===== config.mk =====
export PLATFORM = ihp-sg13g2
export DESIGN_NAME = enc4to2_seq
export DESIGN_NICKNAME = d
export VERILOG_FILES = /design/src/rtl/enc_pkg.sv /design/src/rtl/lsb_find.sv /design/src/rtl/enc4to2_seq.sv
export SDC_FILE = /design/constraint.sdc
export NUM_CORES = 1
export LEC_CHECK = 0
export ABC_AREA = 0
export BUFFER_PORTS_ARGS = -buffer_cell sg13g2_buf_2
export CAP_MARGIN = 0
export CORE_AREA = 20 20 83 86
export DETAILED_ROUTE_END_ITERATION = 16
export DIE_AREA = 0 0 103 106
export SETUP_SLACK_MARGIN = 0.02
export SYNTH_ARGS = -nofsm -noshare
export SYNTH_HDL_FRONTEND = slang
export SYNTH_HIERARCHICAL = 1
export SYNTH_SLANG_ARGS = --single-unit

===== constraint.sdc =====
create_clock -name clk -period 1 [get_ports clk]
set_input_delay 0.2 -clock clk [delete_from_list [all_inputs] [get_ports clk]]
set_output_delay 0.2 -clock clk [all_outputs]
set_load 0.01 [all_outputs]

===== src/rtl/enc_pkg.sv =====
// enc_pkg: shared defaults, FSM state codes and popcount helper for enc4to2_seq
//   DEF_N / DEF_AW : default request width and index width
//   ST_IDLE / ST_SERVE : state register encodings
//   popcount(v, n) : number of set bits among the low n bits of v
package enc_pkg;
    localparam int DEF_N = 4;
    localparam int DEF_AW = 2;
    localparam logic ST_IDLE = 1'b0;
    localparam logic ST_SERVE = 1'b1;
    function automatic int popcount(input logic [63:0] v, input int n);
        int c;
        c = 0;
        for (int i = 0; i < 64; i++) c += (i < n && v[i]) ? 1 : 0;
        return c;
    endfunction
endpackage


===== src/rtl/lsb_find.sv =====
// lsb_find: combinational lowest-set-bit locator
//   vec : input request vector
//   idx : index of the lowest set bit of vec (0 when vec is empty)
//   any : vec has at least one bit set
module lsb_find #(
    parameter int N = 4,
    parameter int AW = 2
) (
    input  logic [N-1:0]  vec,
    output logic [AW-1:0] idx,
    output logic          any
);
    always_comb begin
        idx = '0;
        any = |vec;
        // scanning downward lets the lowest set bit win
        for (int i = N - 1; i >= 0; i--) if (vec[i]) idx = AW'(i);
    end
endmodule


===== src/rtl/enc4to2_seq.sv =====
// enc4to2_seq: streams the binary index of every set request bit, lowest first
//   clk, rst_n        : clock, synchronous active-low reset
//   en                : global enable; low blocks acceptance and pauses output
//   s, s_valid, s_ready : multi-hot request word handshake
//   a, a_valid, a_ready : index output handshake
//   remain            : indices still to emit, including the one on a
//   zero_err          : one-cycle pulse when an all-zero word is accepted
//   busy              : serving a word
module enc4to2_seq
    import enc_pkg::*;
#(
    parameter int N = DEF_N,
    parameter int AW = DEF_AW
) (
    input  logic          clk,
    input  logic          rst_n,
    input  logic          en,
    input  logic [N-1:0]  s,
    input  logic          s_valid,
    output logic          s_ready,
    output logic [AW-1:0] a,
    output logic          a_valid,
    input  logic          a_ready,
    output logic [AW:0]   remain,
    output logic          zero_err,
    output logic          busy
);
    logic          state, state_d;
    logic [N-1:0]  pending, pending_d, pend_next;
    logic [AW-1:0] a_d, s_idx, n_idx;
    logic [AW:0]   remain_d;
    logic          a_valid_d, zero_err_d, s_any, n_any, accept;

    assign s_ready = (state == ST_IDLE) && en;
    assign busy = (state == ST_SERVE);
    assign accept = s_valid && s_ready;
    // pending with the index currently on a already delivered
    assign pend_next = pending & ~(N'(1) << a);

    lsb_find #(.N(N), .AW(AW)) u_load (.vec(s), .idx(s_idx), .any(s_any));
    lsb_find #(.N(N), .AW(AW)) u_next (.vec(pend_next), .idx(n_idx), .any(n_any));

    always_comb begin
        state_d = state;
        pending_d = pending;
        a_d = a;
        a_valid_d = a_valid;
        remain_d = remain;
        zero_err_d = 1'b0;
        if (state == ST_IDLE) begin
            zero_err_d = accept && !s_any;
            if (accept && s_any) begin
                pending_d = s;
                remain_d = (AW+1)'(popcount(64'(s), N));
                a_d = s_idx;
                a_valid_d = 1'b1;
                state_d = ST_SERVE;
            end
        end else if (!en) begin
            a_valid_d = 1'b0;
        end else if (!a_valid) begin
            // resuming after a pause re-presents the held index
            a_valid_d = 1'b1;
        end else if (a_ready) begin
            pending_d = pend_next;
            remain_d = remain - (AW+1)'(1);
            a_d = n_any ? n_idx : a;
            a_valid_d = n_any;
            state_d = n_any ? ST_SERVE : ST_IDLE;
        end
    end

    always_ff @(posedge clk) begin
        if (!rst_n) begin
            state <= ST_IDLE;
            pending <= '0;
            a <= '0;
            a_valid <= 1'b0;
            remain <= '0;
            zero_err <= 1'b0;
        end else begin
            state <= state_d;
            pending <= pending_d;
            a <= a_d;
            a_valid <= a_valid_d;
            remain <= remain_d;
            zero_err <= zero_err_d;
        end
    end
endmodule

==> impl_metrics.json, run 1 <==
{
  "status": "complete, but fails checks",
  "failed_checks": "negative setup slack",
  "syn_inst": 113,
  "critPathSlowestCell": "dfrbpq_2",
  "ir_drop_mv": 5.14,
  "dp_worst_setup_slack_ns": -0.115,
  "ant_nets": 0,
  "wl_per_cell_um": 19.9,
  "synth_compound_area_share_pct": 16.9,
  "fin_crit_sh_pct": 107,
  "drv_fanout": 0,
  "diodes": 0,
  "ys_seq_elements": 12,
  "setup_ws_ns": -0.0738,
  "grt_usage_pct": 4.58,
  "power_leakage_nw": 109,
  "yosys.area_share.simple_pct": 33.9,
  "grt_max_degree": 9,
  "dieArea_um2": 10900,
  "skew_ns": 0.00514,
  "io_buffers": 17,
  "gp_congestion": 0.500,
  "via_per_inst": 5.53,
  "fmax_mhz": 931,
  "top_level_ports": 18,
  "nWellTaps": 0,
  "hold_path.class": "in2reg",
  "drc_errors": 0,
  "max_slew_margin_pct": 93.1,
  "muxShareOfSynthArea_pct": 2.31,
  "die_w_um": 103,
  "stdcell_area_um2": 2110,
  "max_cap_violations": 0,
  "tightest_slew_ns": 0.172,
  "syn_area_per_cell_um2": 13.9,
  "grt_pass1_wl_um": 5520,
  "path_clk_slew_ns": 0.08,
  "synth_top_area_share_pct": 37.5,
  "wirelength_um": 3570,
  "syn-cell-area_um2": 1570,
  "finalHoldViolCount": 0,
  "p_per_area_nw_per_um2": 519,
  "synthTopCellsByArea": "dfrbpq_1 38%, a21oi_1 5.8%, nand2_1 5.6%",
  "synth-xor-area-share_pct": 2.78,
  "ctsHoldBuffers": 0,
  "drive_above_1_share_pct": 22.3,
  "synth_comb_area_leader": "simple AND/OR/NAND/NOR gates",
  "clockBufferDepth": 2,
  "dr_total_vias": 989,
  "cts_tree": "built",
  "path_max_fanout": 5,
  "criticalPathCategory": "reg2reg",
  "yosysWarningCount": 5,
  "coreArea_um2": 3770,
  "crit_chain": "nand2b_1, and2_1, nor2_2, nand3b_1, inv_1, a221oi_1, buf_2, nand2b_1, a21oi_1",
  "start_util_pct": 41.5,
  "worstSetupStartpointType": "register",
  "finalSetupViolations": 2,
  "grt_setup_unrepaired": "yes",
  "slew_viol_final": 0,
  "endpoint_kind": "register",
  "yosysTopAreaCell": "dfrbpq_1",
  "wl_metal4_um": 115,
  "antenna_found_initial": 0,
  "critPathMaxStageDelay_ns": 0.22,
  "area.growth.synth_to_final_pct": 34.8,
  "arrival_ns": 1.13,
  "rows": 16,
  "worstPathRequired_ns": 1.05,
  "wl_metal2_um": 1870,
  "nNetsFinal": 189,
  "clock_latency_ns": 0.18,
  "place_hpwl_um": 2720,
  "clock-sinks": 12,
  "drt-pass1-iter-count": 4,
  "place_area_um2": 1990,
  "netlist-cell-type-count": 32,
  "ys_seq_area_share_pct": 37.5,
  "dieHeight_um": 106,
  "drtIter0Drc": 71,
  "wl_metal3_um": 1580,
  "overflow": 0,
  "worst_path_most_repeated_cell": "nand2b_1",
  "htreeDepth": 1,
  "cts_buffers": 3,
  "period_needed_ns": 1.07,
  "cts_root_buf": "buf_2",
  "grt_pass1_vias": 936
}
==> Yosys cell counts <==
| cell type | n |
|---|---|
| nor4_2 | 1 |
| buf_2 | 1 |
| nand4_1 | 3 |
| nand3b_1 | 3 |
| a21oi_2 | 2 |
| nand2b_1 | 7 |
| o21ai_1 | 7 |
| dfrbpq_1 | 12 |
| or3_1 | 1 |
| nor2_1 | 8 |
| nor4_1 | 1 |
| nor2_2 | 2 |
| a21oi_1 | 10 |
| nor2b_1 | 1 |
| nand2_1 | 12 |
| nor3_1 | 6 |
| inv_1 | 9 |
| buf_1 | 2 |
| tiehi | 1 |
| and2_1 | 3 |
| xnor2_1 | 2 |
| xor2_1 | 1 |
| nand3_1 | 5 |
| buf_8 | 1 |
| or2_1 | 1 |
| and3_1 | 2 |
| a21o_1 | 1 |
| a221oi_1 | 3 |
| and4_1 | 1 |
| a21o_2 | 1 |
| mux2_1 | 2 |
| a22oi_1 | 1 |
==> layer usage <==
layer   global-route usage [%]  up-vias  share of wire, %
Metal1                       -      526                 -
Metal2                    11.7      434                52
Metal3                    7.27       29                44
Metal4                       0        0               3.2
Metal5                       0        -                 0
==> sequential cells by signal, indices dropped and copies added (netlist names) <==
signal and cells:
pending 4, a 2, remain 3, busy 1, zero_err 1, a_valid 1
==> critical path: cells and delay by family, from the launching register on <==
kind,cells,cell delay [ns]
flip-flops,1,0.22
AO/OA/AOI/OAI,2,0.13
buffers and inverters,2,0.15
AND/OR/NAND/NOR,5,0.45
==> where the power goes <==
| part | internal [mW] | total [mW] | switching (mW) |
|---|---|---|---|
| logic | 0.105 | 0.223 | 0.118 |
| clock network | 0.0715 | 0.181 | 0.110 |
| registers | 0.678 | 0.693 | 0.0150 |
==> cell type report <==
cell class | count | area, um2
clock buffer | 4 | 34.5
fill | 238 | 1660
inverter | 9 | 54.4
multi-input combinational | 87 | 884
sequential | 12 | 595
tie | 12 | 87.1
timing repair buffer | 55 | 459
==> cells by family (layout without fill, tap and decap cells) <==
logic type	Yosys count	after routing
flip-flops	12	12
XOR/XNOR	3	3
buffers and inverters	13	68
AND/OR/NAND/NOR	57	57
AO/OA/AOI/OAI	25	25
other	1	12
multiplexers	2	2
==> repair_timing <==
action	4_1_cts	5_1_grt
pin swaps	3	5
resized for setup	0	9
setup endpoints to repair	6	13
setup buffers	3	6
==> final timing paths <==
path	startpoint	end	cells after the start	slack, ns
worst max-delay path	a[0]	a[0]	9	-0.07
worst min-delay path	s_valid	zero_err	3	0.21
worst max register to register	a[0]	a[0]	9	-0.07
worst min register to register	pending[0]	pending[0]	2	0.31
==> metrics by stage <==
stage | utilization [%] | power, mW | setup TNS, ns | instances | hold WS (ns)
final | 56.0 | 1.10 | -0.139 | 179 | 0.211
after global routing | 56.0 | 1.15 | -0.390 | 179 | 0.193
after CTS | 53.9 | 1.08 | -0.155 | 173 | 0.203
after detailed placement | 52.6 | 0.908 | -0.711 | 167 | 0.293
after global placement | 52.6 | 0.903 | -0.427 | 167 | 0.281
after floorplan | - | 0.824 | 0 | 124 | 0.273
==> cells in the final DEF (no fill, tap or decap), types with 3 or more instances in the layout <==
cell type and n:
dfrbpq_2 4, buf_2 23, nor2_2 3, a221oi_1 3, nand4_1 3, a21oi_1 10
o21ai_1 7, buf_1 34, nand3b_1 3, and2_1 3, inv_1 6, nor3_1 6
dfrbpq_1 8, tiehi 12, inv_2 3, nand3_1 5, nor2_1 7, nand2b_1 7
nand2_1 11
Note: power is estimated with default switching activity, not from simulation.
==> run 2, diff against run 1 <==
--- a/config.mk
+++ b/config.mk
@@ -6,11 +6,11 @@
 export NUM_CORES = 1
 export LEC_CHECK = 0
 export ABC_AREA = 0
-export BUFFER_PORTS_ARGS = -buffer_cell sg13g2_buf_2
 export CAP_MARGIN = 0
 export CORE_AREA = 20 20 83 86
 export DETAILED_ROUTE_END_ITERATION = 16
 export DIE_AREA = 0 0 103 106
+export DONT_BUFFER_PORTS = 1
 export SETUP_SLACK_MARGIN = 0.02
 export SYNTH_ARGS = -nofsm -noshare
 export SYNTH_HDL_FRONTEND = slang
==> impl_metrics.json, run 2 (synthesized netlist as in run 1, its figures left out) <==
{
  "ant_nets": 0,
  "cts_tree": "built",
  "via_per_inst": 5.60,
  "status": "complete, but fails checks",
  "period_needed_ns": 1.10,
  "power_mw": 1.07,
  "cts_root_buf": "buf_2",
  "grt_usage_pct": 4.53,
  "failed_checks": "negative setup slack",
  "gp_congestion": 0.500,
  "layout_common_cells": "36 x buf_1, 12 x nand2_1, 12 x tiehi",
  "dr_total_vias": 936,
  "nWellTaps": 0,
  "wirelength_um": 3320,
  "skew_ns": 0.00550,
  "clock_latency_ns": 0.17,
  "finalSetupViolations": 3,
  "path_clk_slew_ns": 0.07,
  "htreeDepth": 1,
  "setup_ws_ns": -0.102,
  "fmax_mhz": 907,
  "fin_crit_sh_pct": 110,
  "worstSetupStartpointType": "register",
  "worstPathRequired_ns": 1.04,
  "largestRegisters": "pending: 4 flops, remain: 3 flops, a: 2 flops",
  "nNetsFinal": 177,
  "io_buffers": 0,
  "antenna_found_initial": 0,
  "drtIter0Drc": 57,
  "diodes": 0,
  "cts_buffers": 3,
  "drt-pass1-iter-count": 4,
  "largest_reg_flops": 4,
  "ir_drop_mv": 4.09,
  "p_per_area_nw_per_um2": 525,
  "path_max_fanout": 5,
  "fill_cells": 245,
  "grt_pass1_vias": 937,
  "start_util_pct": 41.5,
  "drv_fanout": 0,
  "top_level_ports": 18,
  "endpoint_kind": "register",
  "hold_path.class": "in2reg",
  "power_leakage_nw": 113,
  "coreArea_um2": 3770,
  "rows": 16,
  "grt_max_degree": 9,
  "drc_errors": 0,
  "place_hpwl_um": 2610,
  "grt_setup_unrepaired": "yes",
  "area.growth.synth_to_final_pct": 29.4,
  "drive_above_1_share_pct": 16.8,
  "arrival_ns": 1.15,
  "die_w_um": 103,
  "finalHoldViolCount": 0,
  "wl_per_cell_um": 19.9,
  "slew_viol_final": 0,
  "grt_pass1_wl_um": 5520,
  "fin_cells": 167,
  "tightest_slew_ns": 0.166,
  "finalSetupTns_ns": -0.195,
  "clock-sinks": 12,
  "dieHeight_um": 106,
  "dp_cells": 154,
  "dp_worst_setup_slack_ns": -0.0619,
  "criticalPathCategory": "reg2reg",
  "max_slew_margin_pct": 93.4,
  "final_common_cell": "buf_1",
  "overflow": 0,
  "max_cap_violations": 0,
  "top_register": "pending",
  "clockBufferDepth": 2,
  "final_util_pct": 53.8,
  "dieArea_um2": 10900
}
[run 2: cell count changes in the layout (fill, tap and decap cells not counted), sizes merged]
cell	change
buf	-12
[run 2: stage by stage]
stage          hold WS (ns)  area [um2]
2_1_floorplan         0.273        1660
4_1_cts               0.101        1940
5_1_grt              0.0969        2030
3_3_place_gp          0.283        1860
6_report              0.109        2030
3_5_place_dp          0.292        1860
[run 2: final cells by class]
| class | instances | area (um2) | area share (%) |
|---|---|---|---|
| clock buffers | 4 | 34.5 | 1.70 |
| repair buffers | 43 | 356 | 17.5 |
| tie cells | 12 | 87.1 | 4.29 |
| inverters | 9 | 50.8 | 2.50 |
| flip-flops and latches | 12 | 595 | 29.3 |
| multi-input cells | 87 | 905 | 44.6 |
[run 2: critical path: stages (launching register included)]
cell      delay (ns)
dfrbpq_2        0.21
nand2b_1        0.10
and2_2          0.10
nor2_2          0.06
nand3b_1        0.11
inv_1           0.06
a221oi_1        0.07
buf_2           0.10
nand2b_1        0.08
a21oi_1         0.07
[run 2: final timing paths]
check                                start    endpoint  slack, ns  cells after the start
worst min register to register  pending[0]  pending[0]       0.33                      2
worst max register to register        a[0]        a[1]      -0.10                      9
worst max-delay path                  a[0]        a[1]      -0.10                      9
worst min-delay path                    en    zero_err       0.11                      2
[run 2: where the power goes]
group | switching (mW) | internal, mW
logic | 0.101 | 0.0949
registers | 0.0176 | 0.680
clock network | 0.101 | 0.0713
total | 0.219 | 0.846
[run 2: what timing repair did]
item | 4_1_cts | 5_1_grt
resized for setup | 2 | 13
setup buffers | 6 | 3
setup endpoints to repair | 3 | 11
hold buffers | 0 | 0
hold endpoints to repair | 0 | 0
pin swaps | 4 | 9
[run 2: routing by layer]
layer | routed length (um) | part of all wire (%) | vias up | GRT usage, %
Metal5 | 0 | 0 | - | 0
Metal4 | 36 | 1.1 | 0 | 0
Metal3 | 1470 | 44 | 11 | 7.14
Metal2 | 1810 | 55 | 421 | 11.6
Metal1 | - | - | 504 | -
==> run 3, diff against run 2 <==
--- a/config.mk
+++ b/config.mk
@@ -7,10 +7,11 @@
 export LEC_CHECK = 0
 export ABC_AREA = 0
 export CAP_MARGIN = 0
-export CORE_AREA = 20 20 83 86
+export CORE_AREA = 18 18 81 84
 export DETAILED_ROUTE_END_ITERATION = 16
-export DIE_AREA = 0 0 103 106
+export DIE_AREA = 0 0 99 102
 export DONT_BUFFER_PORTS = 1
+export PLACE_DENSITY = 0.66
 export SETUP_SLACK_MARGIN = 0.02
 export SYNTH_ARGS = -nofsm -noshare
 export SYNTH_HDL_FRONTEND = slang
==> constraint.sdc (replaced) <==
create_clock -name clk -period 1 [get_ports clk]
set_input_delay 0.2 -clock clk [delete_from_list [all_inputs] [get_ports clk]]
set_output_delay 0.2 -clock clk [all_outputs]
set_load 0.02 [all_outputs]
==> impl_metrics.json, run 3 (synthesized netlist as in run 1, its figures left out) <==
{
  "status": "complete, but fails checks",
  "failed_checks": "negative setup slack",
  "fin_crit_sh_pct": 109,
  "layout_common_cells": "36 x buf_1, 12 x nand2_1, 12 x tiehi",
  "dp_cells": 153,
  "grt_usage_pct": 4.88,
  "max_cap_violations": 0,
  "reg2reg_to": "a[0]",
  "criticalPathCategory": "reg2reg",
  "start_util_pct": 39.1,
  "via_per_inst": 5.59,
  "grt_pass1_vias": 934,
  "io_buffers": 0,
  "grt_setup_unrepaired": "yes",
  "ant_nets": 0,
  "htreeDepth": 1,
  "drtIter0Drc": 140,
  "critPathMaxStageDelay_ns": 0.22,
  "ctsHoldBuffers": 0,
  "antenna_found_initial": 0,
  "critPathSlowestCell": "dfrbpq_2",
  "rows": 17,
  "dieHeight_um": 102,
  "worstSetupStartpointType": "register",
  "dp_worst_setup_slack_ns": -0.0858,
  "diodes": 0,
  "worst_path_most_repeated_cell": "nand2b_1",
  "path_clk_slew_ns": 0.07,
  "r2r-start": "a[0]",
  "r2r_cells": 9,
  "slew_viol_final": 0,
  "path_max_fanout": 5,
  "crit_end": "a[0]",
  "power_leakage_nw": 131,
  "p_per_area_nw_per_um2": 538,
  "crit_family": "simple AND/OR/NAND/NOR gates",
  "largest_reg_flops": 4,
  "dr_total_vias": 923,
  "period_needed_ns": 1.09,
  "finalSetupViolations": 3,
  "gp_congestion": 0.475,
  "grt_max_degree": 9,
  "hold_path.class": "in2reg",
  "drc_errors": 0,
  "setup_ws_ns": -0.0932,
  "clockBufferDepth": 2,
  "r2r_slack_ns": -0.09,
  "grt_pass1_wl_um": 5540,
  "max_slew_margin_pct": 92.9,
  "nNetsFinal": 175,
  "fmax_mhz": 915,
  "drt-pass1-iter-count": 4,
  "overflow": 0,
  "drive_above_1_share_pct": 14.5,
  "fin_cells": 165,
  "ir_drop_mv": 2.53,
  "top_register": "pending",
  "final_common_cell": "buf_1",
  "cts_tree": "built",
  "area.growth.synth_to_final_pct": 26.6,
  "top_level_ports": 18,
  "crit_chain": "nand2b_1, and2_1, nor2_2, nand3b_1, inv_1, a221oi_1, buf_2, nand2b_1, a21oi_1",
  "finalHoldViolCount": 0,
  "clock-sinks": 12,
  "dieArea_um2": 10100,
  "drv_fanout": 0,
  "coreArea_um2": 4010,
  "largestRegisters": "pending: 4 flops, remain: 3 flops, a: 2 flops",
  "worstPathRequired_ns": 1.05,
  "skew_ns": 0.00345,
  "cp-startpoint": "a[0]",
  "wl_per_cell_um": 20.2,
  "crit_cells": 9,
  "fill_cells": 258,
  "place_hpwl_um": 2610,
  "endpoint_kind": "register",
  "arrival_ns": 1.15,
  "clock_latency_ns": 0.17,
  "finalSetupTns_ns": -0.209,
  "cts_root_buf": "buf_2",
  "die_w_um": 99,
  "cts_buffers": 3,
  "nWellTaps": 0,
  "wirelength_um": 3330,
  "path_buf_inv": 2,
  "tightest_slew_ns": 0.178
}
[run 3: area by class of cell]
type	count	area [um2]	area share [%]
tie cells	12	87.1	4.39
flip-flops and latches	12	593	29.9
clock buffers	4	34.5	1.74
multi-input cells	87	889	44.8
inverters	9	52.6	2.65
repair buffers	41	328	16.5
[run 3: per-layer routing]
metal	up-vias	track usage (%)	routed length, um
Metal5	-	0	0
Metal4	0	0.188	120
Metal3	21	7.28	1480
Metal2	408	12.6	1720
Metal1	494	-	-
[run 3: what timing repair did]
item,CTS,global route
endpoints found under the hold margin,0,0
setup buffers,6,3
pin swaps,4,9
resized for setup,3,7
endpoints found under the setup margin,8,10
[run 3: worst min-delay path by stage]
stage	start	end	slack [ns]	cells after the start
after global routing	en	zero_err	0.09	2
after floorplan	pending[3]	pending[3]	0.27	2
after CTS	en	zero_err	0.10	2
after global placement	en	zero_err	0.30	2
after detailed placement	en	zero_err	0.30	2
final	en	zero_err	0.11	2
[run 3: report_power, final]
part,internal [mW],switching (mW),total (mW)
Sequential,0.678,0.0200,0.698
Combinational,0.0923,0.102,0.195
Clock,0.0714,0.103,0.175
Total,0.842,0.226,1.07
[run 3: stage by stage]
| stage | area [um2] | hold slack, ns | util, % | power (mW) |
|---|---|---|---|---|
| after floorplan | 1660 | 0.273 | - | 0.831 |
| after global placement | 1850 | 0.299 | 46.2 | 0.878 |
| after detailed placement | 1850 | 0.296 | 46.2 | 0.882 |
| after CTS | 1930 | 0.104 | 48.1 | 1.06 |
| after global routing | 1980 | 0.0876 | 49.5 | 1.12 |
| final | 1980 | 0.111 | 49.5 | 1.07 |
